**src/rtl/mac_array.sv**
```systemverilog
// -----------------------------------------------------------------------------
// mac_array
//   Four-lane multiply-accumulate array. A computation has four groups, and each
//   group has four valid beats. On every beat the shared input element x_in is
//   multiplied by one coefficient per lane (stage 1). The products are then
//   accumulated (stage 2). After the fourth beat of a group, each lane's dot
//   product is published on result1..4 and arithmetic_finish pulses. After the
//   fourth group, all_done pulses and the array returns to IDLE.
//
// Handshake: in_valid is a one-beat qualifier and needs no ready. A beat is
//   accepted on any rising edge where in_valid=1 and either the array is in RUN
//   or start is high in the same cycle. There is no back-pressure.
//
// Ports
//   clk, reset_n        clock, asynchronous active-low reset
//   start               clear counters/accumulators and enter RUN
//   in_valid            qualifies x_in / coef_in
//   x_in [XW]           element shared by all lanes
//   coef_in [4*CW]      lane k coefficient at [CW*k +: CW]
//   result1..4 [RW]     lane 0..3 dot product of the last completed group
//   arithmetic_finish   one-cycle pulse when result1..4 update
//   group_idx [2]       group currently accumulating
//   busy                high while in RUN
//   all_done            one-cycle pulse alongside the group-3 finish
//   fsm_state           debug view of the FSM state (0=IDLE, 1=RUN)
// -----------------------------------------------------------------------------
module mac_array #(
  parameter int XW = 8,
  parameter int CW = 7,
  parameter int RW = 18
) (
  input  logic            clk,
  input  logic            reset_n,
  input  logic            start,
  input  logic            in_valid,
  input  logic [XW-1:0]   x_in,
  input  logic [4*CW-1:0] coef_in,
  output logic [RW-1:0]   result1,
  output logic [RW-1:0]   result2,
  output logic [RW-1:0]   result3,
  output logic [RW-1:0]   result4,
  output logic            arithmetic_finish,
  output logic [1:0]      group_idx,
  output logic            busy,
  output logic            all_done,
  output logic            fsm_state
);

  localparam int PW = XW + CW;

  typedef enum logic {IDLE = 1'b0, RUN = 1'b1} state_t;

  state_t          state_q, state_d;
  logic [PW-1:0]   prod_q [4];
  logic [RW-1:0]   acc_q  [4];
  logic [RW-1:0]   res_q  [4];
  logic            p_valid_q;
  logic [1:0]      beat_cnt_q;
  logic [1:0]      group_q;
  logic            finish_q;
  logic            all_done_q;

  logic            take_beat;
  logic            group_done;

  // A beat is accepted while running, or together with start as beat 0 of
  // the new computation.
  assign take_beat  = in_valid && (start || (state_q == RUN));

  // Completion of a group. start overrides it, so that edge produces no
  // finish pulse.
  assign group_done = (state_q == RUN) && p_valid_q && (beat_cnt_q == 2'd3) && !start;

  // FSM next-state logic
  always_comb begin
    state_d = state_q;
    case (state_q)
      IDLE: if (start) state_d = RUN;
      RUN:  if (!start && group_done && (group_q == 2'd3)) state_d = IDLE;
      default: state_d = IDLE;
    endcase
  end

  always_ff @(posedge clk or negedge reset_n) begin
    if (!reset_n) state_q <= IDLE;
    else          state_q <= state_d;
  end

  // Stage 1: per-lane product register
  always_ff @(posedge clk or negedge reset_n) begin
    if (!reset_n) begin
      p_valid_q <= 1'b0;
      for (int k = 0; k < 4; k++) prod_q[k] <= '0;
    end else begin
      p_valid_q <= take_beat;
      if (take_beat) begin
        for (int k = 0; k < 4; k++)
          prod_q[k] <= PW'(x_in) * PW'(coef_in[CW*k +: CW]);
      end
    end
  end

  // Stage 2: accumulate, count beats, publish results
  always_ff @(posedge clk or negedge reset_n) begin
    if (!reset_n) begin
      beat_cnt_q <= '0;
      group_q    <= '0;
      finish_q   <= 1'b0;
      all_done_q <= 1'b0;
      for (int k = 0; k < 4; k++) begin
        acc_q[k] <= '0;
        res_q[k] <= '0;
      end
    end else begin
      finish_q   <= 1'b0;
      all_done_q <= 1'b0;
      if (start) begin
        // Discard any partial group. The published results stay untouched.
        beat_cnt_q <= '0;
        group_q    <= '0;
        for (int k = 0; k < 4; k++) acc_q[k] <= '0;
      end else if ((state_q == RUN) && p_valid_q) begin
        if (beat_cnt_q == 2'd3) begin
          beat_cnt_q <= '0;
          group_q    <= group_q + 2'd1;
          finish_q   <= 1'b1;
          all_done_q <= (group_q == 2'd3);
          for (int k = 0; k < 4; k++) begin
            res_q[k] <= acc_q[k] + RW'(prod_q[k]);
            acc_q[k] <= '0;
          end
        end else begin
          beat_cnt_q <= beat_cnt_q + 2'd1;
          for (int k = 0; k < 4; k++) acc_q[k] <= acc_q[k] + RW'(prod_q[k]);
        end
      end
    end
  end

  assign result1           = res_q[0];
  assign result2           = res_q[1];
  assign result3           = res_q[2];
  assign result4           = res_q[3];
  assign arithmetic_finish = finish_q;
  assign all_done          = all_done_q;
  assign group_idx         = group_q;
  assign busy              = (state_q == RUN);
  assign fsm_state         = state_q;

endmodule

```
**config.mk**
```make
export PLATFORM = ihp-sg13g2
export DESIGN_NAME = mac_array
export DESIGN_NICKNAME = d
export VERILOG_FILES = /design/src/rtl/mac_array.sv
export SDC_FILE = /design/constraint.sdc
export NUM_CORES = 1
export LEC_CHECK = 0
export ABC_AREA = 1
export BUFFER_PORTS_ARGS = -buffer_cell sg13g2_buf_4
export CAP_MARGIN = 20
export CORE_MARGIN = 24
export CORE_UTILIZATION = 55
export DETAILED_ROUTE_END_ITERATION = 7
export PLACE_DENSITY = 0.81
export REMOVE_ABC_BUFFERS = 1
export SLEW_MARGIN = 20
export SYNTH_ARGS = -nofsm -noshare
export SYNTH_HDL_FRONTEND = slang
export SYNTH_SLANG_ARGS = --single-unit
```
**constraint.sdc**
```tcl
create_clock -name clk -period 3.2 [get_ports clk]
set_clock_uncertainty 0.2 [all_clocks]
set_input_delay 0.48 -clock clk [delete_from_list [all_inputs] [get_ports clk]]
set_output_delay 0.48 -clock clk [all_outputs]
set_load 0.1 [all_outputs]
```
* Word-level counts from Yosys, hierarchy flattened
Index checks and enable logic that the tools add are counted.
Cells by class: add/sub/neg operators 6, multiply operators 4, equality and inequality tests 2, multiplexer cells 18, bitwise logic cells 2, reduce and logical (&&, ||, !) cells 12
Operator list (number):
- $mux W72 | 3
- $add A18 B15 Y18 | 4
- $mul A8 B7 Y15 | 4
- $mux W2 | 6
- $mux W1 | 8
- $logic_and A1 B1 Y1 | 6
- $add A2 B1 Y2 const B | 2
- $eq A2 B2 Y1 const B | 2
- $reduce_bool A2 Y1 | 2
- $reduce_and A3 Y1 | 1
- $not A1 Y1 | 2
- $pmux W1 S2 | 1
- $reduce_and A2 Y1 | 1
- $logic_not A1 Y1 | 1
- $logic_or A1 B1 Y1 | 1
Word-level totals: register bits 212, bits of input ports 40, output and inout bits 78, word-level logic and storage cells 62

* Logic depth before layout (Yosys ltp)
Gate-level depths: netlist of the first run.
depth in word-level cells 7, depth in mapped cells 33, gate-level depth less buffers 32

* Worst setup path before layout of the first run
OpenSTA, ideal clock, no wires.
kind input to register, start point in x_in[3], end point reg prod_q[58] in the netlist's numbering, library setup time 0.119 ns, data arrival time 2.493 ns, slack 0.388 ns, stages on the path 21, path buffers 3, cells stage by stage buf_8 -> buf_4 -> buf_4 -> nand2_1 -> xor2_1 -> xor2_1 -> xor2_1 -> xor2_1 -> xnor2_1 -> xnor2_1 -> xor2_1 -> xor2_1 -> nand2_2 -> nand2_2 -> nand2_2 -> nand2_2 -> nand3_1 -> nand2_2 -> nand3_1 -> nand3_1 -> nand2_2
On the way: word-level cells in the longest chain between the ends 1
Ends and longest elaborated chain:
- start, declared | line 36 | input logic [XW-1:0] x_in,
- $mul A8 B7 Y15 | line 98 | prod_q[k] <= PW'(x_in) * PW'(coef_in[CW*k +: CW]);
- end signal, assigned by index | line 98
- end, declared | line 54 | logic [PW-1:0] prod_q [4];
Every way passes these cells. A chain may end at the register's enable or synchronous reset.

* Worst setup path in the final report of the first run
start point in x_in[0], end point reg prod_q[58] in the netlist's numbering
The elaborated chain is that of the path after synthesis.

==> results of run 1 <==
[tightest hold or removal path: cells and delay by family (launching register included)]
kind | cells | cell delay (ns)
and+or+nand+nor | 1 | 0.04
AOI/OAI and AO/OA | 1 | 0.04
DFF | 1 | 0.18
[metrics by stage]
| step | setup TNS (ns) | setup slack, ns | std cells |
|---|---|---|---|
| 2_1_floorplan | -172.40 | -2.53 | 2460 |
| 3_3_place_gp | 0 | 0.112 | 2706 |
| 3_5_place_dp | -0.0353 | -0.0293 | 2706 |
| 4_1_cts | 0 | 0.283 | 2740 |
| 5_1_grt | -0.0134 | -0.0134 | 2744 |
| 6_report | 0 | 0.260 | 2744 |
[final timing paths]
| kind | startpoint | depth (start not counted) | to | slack [ns] |
|---|---|---|---|---|
| min | acc_q[15] | 2 | acc_q[15] | 0.09 |
| min reg2reg | acc_q[15] | 2 | acc_q[15] | 0.09 |
| max reg2reg | prod_q[45] | 24 | result1[17] | 0.35 |
| max | x_in[0] | 23 | prod_q[58] | 0.26 |
| min in group asynchronous | reset_n | 1 | all_done | 0.19 |
| max in group asynchronous | reset_n | 5 | result2[3] | 1.71 |
[layer usage]
layer / routed length [um] / vias up / track usage / share of wire
Metal1: - / 8460 / - / -
Metal2: 33000 / 7079 / 0.238 / 0.56
Metal3: 23900 / 353 / 0.135 / 0.40
Metal4: 2120 / 0 / 0.000355 / 0.036
Metal5: 0 / - / 0 / 0
[cells by family after synthesis]
| kind of cell | count (synthesis) |
|---|---|
| AO/OA/AOI/OAI | 320 |
| XOR/XNOR | 377 |
| buffers and inverters | 422 |
| flip-flops | 212 |
| multiplexers | 43 |
| AND/OR/NAND/NOR | 1189 |
[power by group]
part / internal (mW) / switching (mW)
combinational: 2.06 / 3.76
sequential: 4.82 / 0.386
clock: 1.38 / 0.766
[sequential cells by signal (all words and copies together) (netlist names)]
register	cells
result3	18
prod_q	60
result1	18
arithmetic_finish	1
result4	18
group_idx	2
p_valid_q	1
busy	1
acc_q	72
all_done	1
beat_cnt_q	2
result2	18
[layout make-up]
cell class / instances / area [um2] / share of cell area
Multi-Input combinational cell: 1929 / 18800 / 0.537
Sequential cell: 212 / 10400 / 0.296
Timing Repair Buffer: 250 / 2710 / 0.0774
Inverter: 319 / 1740 / 0.0497
Clock buffer: 33 / 1390 / 0.0396
Clock inverter: 1 / 10.9 / 0.000310
[repair_timing]
| action | CTS | global route |
|---|---|---|
| setup buffers | 0 | 4 |
| setup endpoints to repair | 0 | 5 |
| gates resized for setup | 0 | 3 |
| hold endpoints to repair | 0 | 0 |
[cell usage in the layout, fill, tap and decap left out]
master,n
nand2b_2,3
and3_1,3
nand3b_1,7
nor2b_1,50
inv_2,3
inv_4,1
nand2_1,584
nor2_2,1
nand4_1,2
buf_4,120
a21oi_2,6
a21o_1,15
dfrbpq_1,212
nor2_1,205
nand2_2,66
mux2_1,43
a21oi_1,154
nor3_1,10
inv_1,316
nand2b_1,79
buf_8,5
nor4_1,3
a22oi_1,22
xor2_1,135
o21ai_1,123
buf_16,28
nand3_1,120
and2_1,39
or2_1,17
xnor2_1,242
buf_2,16
buf_1,114
==> qor.csv, run 1 <==
stage,metric,value,unit
drt,ant_nets,0,
floorplan,initial_core_util,0.559,
clock_network,clock_latency,0.31,ns
clock_network,cts_tree,built,
drt,wire_per_inst,21.5,um
floorplan,dieArea,84100,um2
synth,synthXorXnorAreaFrac,0.170,
floorplan,pin_count,118,
drt,drtPass1Iterations,5,
setup_path,cp_num_buf_inv,2,
final_layout,drive_gt1_frac,0.0907,
setup_path,arrival,2.92,ns
sta,fin_crit,2.94,ns
power_and_ir_drop,p_leak,1620,nW
floorplan,die_x,290,um
global_route,antenna_found_initial,0,
setup_path,required,3.18,ns
clock_network,clock-root-buffer,buf_8,
setup_path,critical_path_peak_fanout,8,
drt,viasPerCell,5.79,
clock_network,htree_levels,2,
setup_path,crit_path_start_kind,input pin,
global_route,first_global_vias,15647,
placed_design,dpl_cell_area,33600,um2
drt,vias,15892,
clock_network,cts_buffer_depth,3,
synth,synth.mux.area_fraction,0.0242,
synth,synthCells,2563,
floorplan,die_h,290,um
power_and_ir_drop,vdd_drop_max,27800,uV
final_layout,n_fill_cell,3087,
global_route,grt_overflow,0,
floorplan,tapCellCount,0,
synth,ys.flop_type,dfrbpq_1,
drt,finalWirelength,59000,um
final_layout,fin_util,0.609,
setup_path,path_delay_family,XOR/XNOR gates,
global_route,gr-usage-all-layers,0.0905,
setup_path,crit_path_frequent_cell,nand2_2,
synth,synth-simple-area-share,0.296,
final_layout,syn_to_final_growth,8.81,%
final_layout,postLayoutCellArea,35100,um2
setup_path,cpPeakStageDelay,0.19,ns
placed_design,dp_hpwl,48500,um
sta,min_period_over_period,0.919,
clock_network,numClockSinks,212,
placed_design,gp_congestion,0.500,
synth,yosysTopAreaCellShare,0.322,
synth,synth_area,32200,um2
setup_path,end_kind,flip-flop,
synth,syn_area_per_cell,12.6,um2
synth,synth.most_common_cell,nand2_1,
clock_network,clk_pin_slew,0.03,ns
synth,ys_top_cells_by_count,"584 x nand2_1, 316 x inv_1, 242 x xnor2_1, 212 x dfrbpq_1, 205 x nor2_1",
global_route,grt_max_degree,9,
synth,synth_comb_area_leader,simple AND/OR/NAND/NOR gates,
clock_network,cts_hold_buf,0,
synth,synth_compound_area_frac,0.0937,
synth,synth_seq_cells,212,
sta,drv_fanout,0,
placed_design,port_buffers,117,
floorplan,coreArea,57600,um2
min_path,hold_class,flip-flop to flip-flop,
setup_path,worstSetupPathType,input pin to flip-flop,
power_and_ir_drop,finalPower,13.2,mW
job,cap_violations,0,
power_and_ir_drop,powerDensity,376,nW/um2
drt,drc,0,
status,status,completed,
final_layout,nets,2784,
clock_network,cts_buffers,32,
floorplan,rows,63,
sta,worst_pin_slew,0.737,ns
global_route,grt_pass1_wl,95800,um
sta,whs,0.0940,ns
sta,final-setup-viol-count,0,
synth,synth_warnings,1,
synth,yosys.area.top_type,dfrbpq_1,
sta,hold_violations,0,
sta,slew_viol_final,0,
sta,max_slew_margin,0.706,
synth,synth_area_leaders,"dfrbpq_1 32%, nand2_1 13%, xnor2_1 11%",
final_layout,antenna_cells,0,
synth,seq_area_frac_synth,0.322,
setup_path,cp_slowest_cell,buf_1,
setup_path,path_cells,buf_4 > buf_1 > nand2_2 > xnor2_1 > xnor2_1 > xnor2_1 > xnor2_1 > xor2_1 > a21oi_1 > xnor2_1 > xnor2_1 > xnor2_1 > nand2_2 > nand2_2 > nand2_2 > nand2_2 > nand2_2 > nand2_2 > nand3_1 > nand2_2 > nand3_1 > nand3_1 > nand2_2,
drt,drt_iter0_markers,822,
synth,ys_types,31,
sta,clock.fmax,0.340,GHz
Note: power is estimated with default switching activity, not from simulation.
==> run 2: changes to the inputs <==
clock period = 3.3 ns   (was 3.2 ns; I/O delays follow)
==> run 2 against run 1 <==
Effect of this change:
- combinational power down 3.8%
- sequential power down 3%
- power down 3.4%
- worst hold slack better by 0.0015 ns
- largest power group unchanged
- via count down 0.95%
- sequential share of layout area about the same
- core utilization about the same
==> qor.csv, run 2 (synthesis results as in run 1) <==
stage,metric,value,unit,change
clock_network,postCtsSetupRepairBufs,0,,unchanged
drt,vias,15741,,was 15892
final_layout,reg_top3,"acc_q x72, prod_q x60",,unchanged
final_layout,drive_gt1_frac,0.0894,,was 0.0907
floorplan,pin_count,118,,unchanged
placed_design,dpl_cell_area,33600,um2,about the same
floorplan,dieArea,84100,um2,unchanged
sta,final-setup-viol-count,0,,unchanged
clock_network,clk_pin_slew,0.03,ns,about the same
sta,worst_pin_slew,0.360,ns,was 0.737 ns
global_route,first_global_vias,15488,,was 15647
floorplan,tapCellCount,0,,unchanged
status,status,completed,,unchanged
setup_path,startpoint,x_in[1],,was x_in[0]
drt,drtPass1Iterations,5,,unchanged
clock_network,cts_tree,built,,unchanged
power_and_ir_drop,powerDensity,363,nW/um2,was 376 nW/um2
sta,drv_fanout,0,,unchanged
global_route,antenna_found_initial,0,,unchanged
min_path,hold_class,flip-flop to flip-flop,,unchanged
sta,min_period_over_period,0.900,,
clock_network,clock_latency,0.31,ns,about the same
placed_design,port_buffers,117,,unchanged
drt,drt_iter0_markers,843,,was 822
sta,clock.fmax,0.337,GHz,
final_layout,nets,2782,,was 2784
drt,drc,0,,unchanged
drt,finalWirelength,58200,um,was 59000 um
global_route,grt_overflow,0,,unchanged
sta,rsz0062_at_grt,false,,
floorplan,initial_core_util,0.559,,unchanged
setup_path,critical_path_peak_fanout,8,,unchanged
clock_network,numClockSinks,212,,unchanged
setup_path,end_kind,flip-flop,,unchanged
clock_network,cts_buffer_depth,3,,unchanged
final_layout,layout_commonest_cell,nand2_1,,unchanged
setup_path,r2r_start,prod_q[31],,was prod_q[45]
sta,hold_violations,0,,unchanged
final_layout,top_register,acc_q,,unchanged
final_layout,largest_register_ffs,72,,unchanged
power_and_ir_drop,finalPower,12.7,mW,was 13.2 mW
setup_path,worstSetupPathType,input pin to flip-flop,,unchanged
drt,viasPerCell,5.74,,was 5.79
sta,worst_slack,0.331,ns,was 0.260 ns
placed_design,dp_slack,0.0124,ns,was -0.0293 ns
clock_network,cts_resized,0,,unchanged
sta,slew_viol_final,0,,unchanged
clock_network,cts_buffers,32,,unchanged
floorplan,die_x,290,um,unchanged
drt,ant_nets,0,,unchanged
setup_path,crit_path_start_kind,input pin,,unchanged
floorplan,coreArea,57600,um2,unchanged
floorplan,rows,63,,unchanged
sta,whs,0.0955,ns,was 0.0940 ns
final_layout,antenna_cells,0,,unchanged
placed_design,dp_hpwl,47700,um,was 48500 um
job,cap_violations,0,,unchanged
global_route,grt_pass1_wl,94300,um,was 95800 um
placed_design,gp_congestion,0.500,,about the same
setup_path,arrival,2.95,ns,was 2.92 ns
clock_network,clock-root-buffer,buf_8,,unchanged
setup_path,required,3.28,ns,was 3.18 ns
sta,fin_crit,2.97,ns,
power_and_ir_drop,p_leak,1620,nW,about the same
power_and_ir_drop,vdd_drop_max,15100,uV,was 27800 uV
global_route,gr-usage-all-layers,0.0891,,was 0.0905
clock_network,htree_levels,2,,unchanged
final_layout,syn_to_final_growth,8.75,%,was 8.81%
final_layout,mostFrequentLayoutCells,"584 x nand2_1, 316 x inv_1, 242 x xnor2_1, 212 x dfrbpq_1, 205 x nor2_1",,unchanged
clock_network,cts_hold_buf,0,,unchanged
sta,setup_tns,0,ns,unchanged
drt,wire_per_inst,21.2,um,was 21.5 um
global_route,grt_max_degree,9,,unchanged
min_path,min_from,result2[15],,was acc_q[15]
sta,max_slew_margin,0.856,,was 0.706
final_layout,postLayoutCellArea,35000,um2,was 35100 um2
floorplan,die_h,290,um,unchanged
run 2: changes by cell type in the layout (fill, tap and decap cells not counted), sizes merged:
| cell | previous run | this run |
|---|---|---|
| buf | 283 | 281 |
run 2: layout make-up:
type / instances / area (um2)
Clock buffer: 33 / 1390
Multi-Input combinational cell: 1929 / 18800
Fill cell: 3061 / 22600
Inverter: 319 / 1740
Clock inverter: 1 / 10.9
Sequential cell: 212 / 10400
Timing Repair Buffer: 248 / 2710
run 2: final timing paths:
path	end	slack [ns]	cells past startpoint
worst max-delay path	prod_q[28]	0.33	28
worst min-delay path	result2[15]	0.1	2
worst max register to register	acc_q[53]	0.45	25
worst min register to register	result2[15]	0.1	2
max in group asynchronous	result3[2]	1.75	5
min in group asynchronous	result1[13]	0.20	1
run 2: power by group:
| group | internal, mW | total, mW | switching, mW |
|---|---|---|---|
| clock | 1.34 | 2.08 | 0.737 |
| sequential | 4.68 | 5.05 | 0.375 |
| combinational | 1.99 | 5.59 | 3.60 |
| total | 8.01 | 12.7 | 4.71 |
run 2: metrics by stage:
step | instances | util
finish | 2742 | 0.608
global route | 2742 | 0.608
CTS | 2741 | 0.608
detailed placement | 2707 | 0.584
global placement | 2707 | 0.584
floorplan | 2460 | -
run 2: layer usage:
metal,GRT usage,routed length [um],up-vias
Metal2,0.231,32000,6890
Metal3,0.133,23500,389
Metal4,0.00284,2640,4
Metal1,-,-,8458
Metal5,0,7,-
run 2: critical path: stages:
cell      delay (ns)
buf_4           0.11
buf_1           0.18
nand2_1         0.13
inv_1           0.07
nand2_2         0.08
nand3_1         0.08
nand3_1         0.16
nand3b_1        0.19
nand3_1         0.11
nand2_1         0.09
nand2_2         0.06
nand2_2         0.07
xnor2_1         0.09
nor2_1          0.10
a21oi_2         0.06
o21ai_1         0.13
nand2_1         0.09
nand2_2         0.05
nand2_2         0.05
nand3_1         0.06
nand3_1         0.13
nand2_2         0.06
nand2_1         0.06
nand2_2         0.05
nand2_2         0.05
nand2_2         0.03
nand3_1         0.07
nand2_1         0.04
==> run 3: changes to the inputs <==
CORE_UTILIZATION = 60   (was 55)
PLACE_DENSITY = 0.87   (was 0.81)
==> run 3 against run 2 <==
Effect of this change:
- wire length rose by 4.0%
- worst hold slack got worse by 0.0030 ns
- die area decreased by 7.0%
- cell count rose by 0.11%
- critical endpoint unchanged
- sequential share of layout area shrank 0.058 points
- count of clock-buffer cells in the layout unchanged
- flip-flop and latch count is the same
- critical path depth shrank 2
==> qor.csv, run 3 (synthesis results as in run 1) <==
stage,metric,value,unit,change
status,status,completed,,unchanged
sta,clock.fmax,0.337,GHz,about the same
clock_network,numClockSinks,212,,unchanged
drt,ant_nets,0,,unchanged
final_layout,n_fill_cell,2622,,was 3061
clock_network,cts_buffers,32,,unchanged
placed_design,gp_congestion,0.486,,was 0.500
clock_network,clock-root-buffer,buf_8,,unchanged
setup_path,required,3.29,ns,was 3.28 ns
drt,vias,15995,,was 15741
sta,max_slew_margin,0.712,,was 0.856
floorplan,pin_count,118,,unchanged
final_layout,top_register,acc_q,,unchanged
final_layout,drive_gt1_frac,0.0914,,was 0.0894
drt,drc,0,,unchanged
drt,wire_per_inst,22.0,um,was 21.2 um
setup_path,worstSetupPathType,input pin to flip-flop,,unchanged
floorplan,initial_core_util,0.614,,was 0.559
floorplan,dieArea,78300,um2,was 84100 um2
setup_path,arrival,2.96,ns,was 2.95 ns
setup_path,crit_path_start_kind,input pin,,unchanged
clock_network,clk_pin_slew,0.03,ns,about the same
setup_path,rr_worst_depth,25,,unchanged
min_path,hold_class,flip-flop to flip-flop,,unchanged
global_route,gr-usage-all-layers,0.0997,,was 0.0891
floorplan,die_x,280,um,was 290 um
power_and_ir_drop,vdd_drop_max,10600,uV,was 15100 uV
global_route,antenna_found_initial,0,,unchanged
placed_design,dp_slack,0.0306,ns,was 0.0124 ns
final_layout,layout_commonest_cell,nand2_1,,unchanged
floorplan,rows,60,,was 63
sta,hold_violations,0,,unchanged
global_route,first_global_vias,15616,,was 15488
global_route,grt_overflow,0,,unchanged
final_layout,antenna_cells,0,,unchanged
setup_path,end_kind,flip-flop,,unchanged
floorplan,coreArea,52500,um2,was 57600 um2
sta,min_period_over_period,0.900,,about the same
drt,finalWirelength,60500,um,was 58200 um
final_layout,largest_register_ffs,72,,unchanged
placed_design,port_buffers,117,,unchanged
power_and_ir_drop,powerDensity,365,nW/um2,was 363 nW/um2
global_route,grt_max_degree,9,,unchanged
min_path,whs_path_depth,2,,unchanged
setup_path,critical_path_peak_fanout,6,,was 8
job,cap_violations,0,,unchanged
floorplan,die_h,280,um,was 290 um
sta,worst_pin_slew,0.722,ns,was 0.360 ns
floorplan,tapCellCount,0,,unchanged
sta,rsz0062_at_grt,false,,unchanged
power_and_ir_drop,finalPower,12.8,mW,was 12.7 mW
clock_network,clock_latency,0.31,ns,about the same
final_layout,reg_top3,"acc_q x72, prod_q x60",,unchanged
clock_network,cts_tree,built,,unchanged
final_layout,mostFrequentLayoutCells,"583 x nand2_1, 316 x inv_1, 242 x xnor2_1, 212 x dfrbpq_1, 205 x nor2_1",,"was 584 x nand2_1, 316 x inv_1, 242 x xnor2_1, 212 x dfrbpq_1, 205 x nor2_1"
final_layout,nets,2785,,was 2782
global_route,grt_pass1_wl,96600,um,was 94300 um
placed_design,dp_hpwl,48900,um,was 47700 um
drt,drt_iter0_markers,907,,was 843
sta,drv_fanout,0,,unchanged
final_layout,syn_to_final_growth,8.96,%,was 8.75%
drt,viasPerCell,5.83,,was 5.74
sta,final-setup-viol-count,0,,unchanged
sta,slew_viol_final,0,,unchanged
sta,fin_crit,2.97,ns,about the same
drt,drtPass1Iterations,4,,was 5
sta,worst_slack,0.329,ns,was 0.331 ns
clock_network,cts_buffer_depth,3,,unchanged
clock_network,htree_levels,2,,unchanged
power_and_ir_drop,p_leak,1310,nW,was 1620 nW
-- run 3: area by class of cell --
class                   instances  area (um2)  area share
inverters                     319        1740      0.0496
repair buffers                251        2770      0.0789
flip-flops and latches        212       10400       0.296
multi-input cells            1929       18800       0.536
clock buffers                  33        1390      0.0395
clock inverters                 1        10.9    0.000310
-- run 3: critical path: stages --
cell and delay [ns]:
buf_4 0.10, buf_1 0.18, nand2_1 0.14, xnor2_1 0.15, xnor2_1 0.14, xnor2_1 0.15
xnor2_1 0.15, xnor2_1 0.14, xnor2_1 0.16, nand2b_1 0.11, nand3_1 0.13, nand2_1 0.06
nand2_1 0.07, nand2_2 0.04, nand2_1 0.07, nand2_2 0.05, nand2_2 0.05, nand3_1 0.06
nand3_1 0.13, nand2_2 0.06, nand2_1 0.07, nand2_2 0.05, nand2_2 0.05, nand2_2 0.04
nand3_1 0.07, nand2_1 0.04
-- run 3: worst paths after layout --
path | start | to | slack [ns]
worst min-delay path | result1[16] | result1[16] | 0.09
min in group asynchronous | reset_n | prod_q[50] | 0.22
max in group asynchronous | reset_n | prod_q[22] | 1.78
worst max register to register | prod_q[16] | acc_q[33] | 0.37
worst min register to register | result1[16] | result1[16] | 0.09
worst max-delay path | x_in[1] | prod_q[28] | 0.33
-- run 3: routing by layer --
layer	part of all wire	wire length, um	GRT usage
Metal2	0.55	33300	0.265
Metal3	0.40	24200	0.145
Metal4	0.050	3020	0.00149
Metal5	0.00013	8	0
-- run 3: what timing repair did --
item / CTS / global route
setup buffers: 0 / 1
gates resized for setup: 0 / 1
setup endpoints to repair: 0 / 3
hold buffers: 0 / 0
-- run 3: power breakdown --
group | total, mW | internal, mW | switching, mW
clock network | 2.09 | 1.34 | 0.749
logic | 5.65 | 2.00 | 3.66
registers | 5.06 | 4.68 | 0.384
-- run 3: through the flow --
stage | hold slack (ns) | instances | TNS [ns] | util | instance area [um2]
finish | 0.0925 | 2745 | 0 | 0.669 | 35100
global route | 0.119 | 2745 | 0 | 0.669 | 35100
CTS | 0.0955 | 2744 | 0 | 0.669 | 35100
detailed placement | 0.0868 | 2710 | 0 | 0.642 | 33700
global placement | 0.0799 | 2710 | 0 | 0.642 | 33700
floorplan | 0.0679 | 2460 | -164.70 | - | 30900
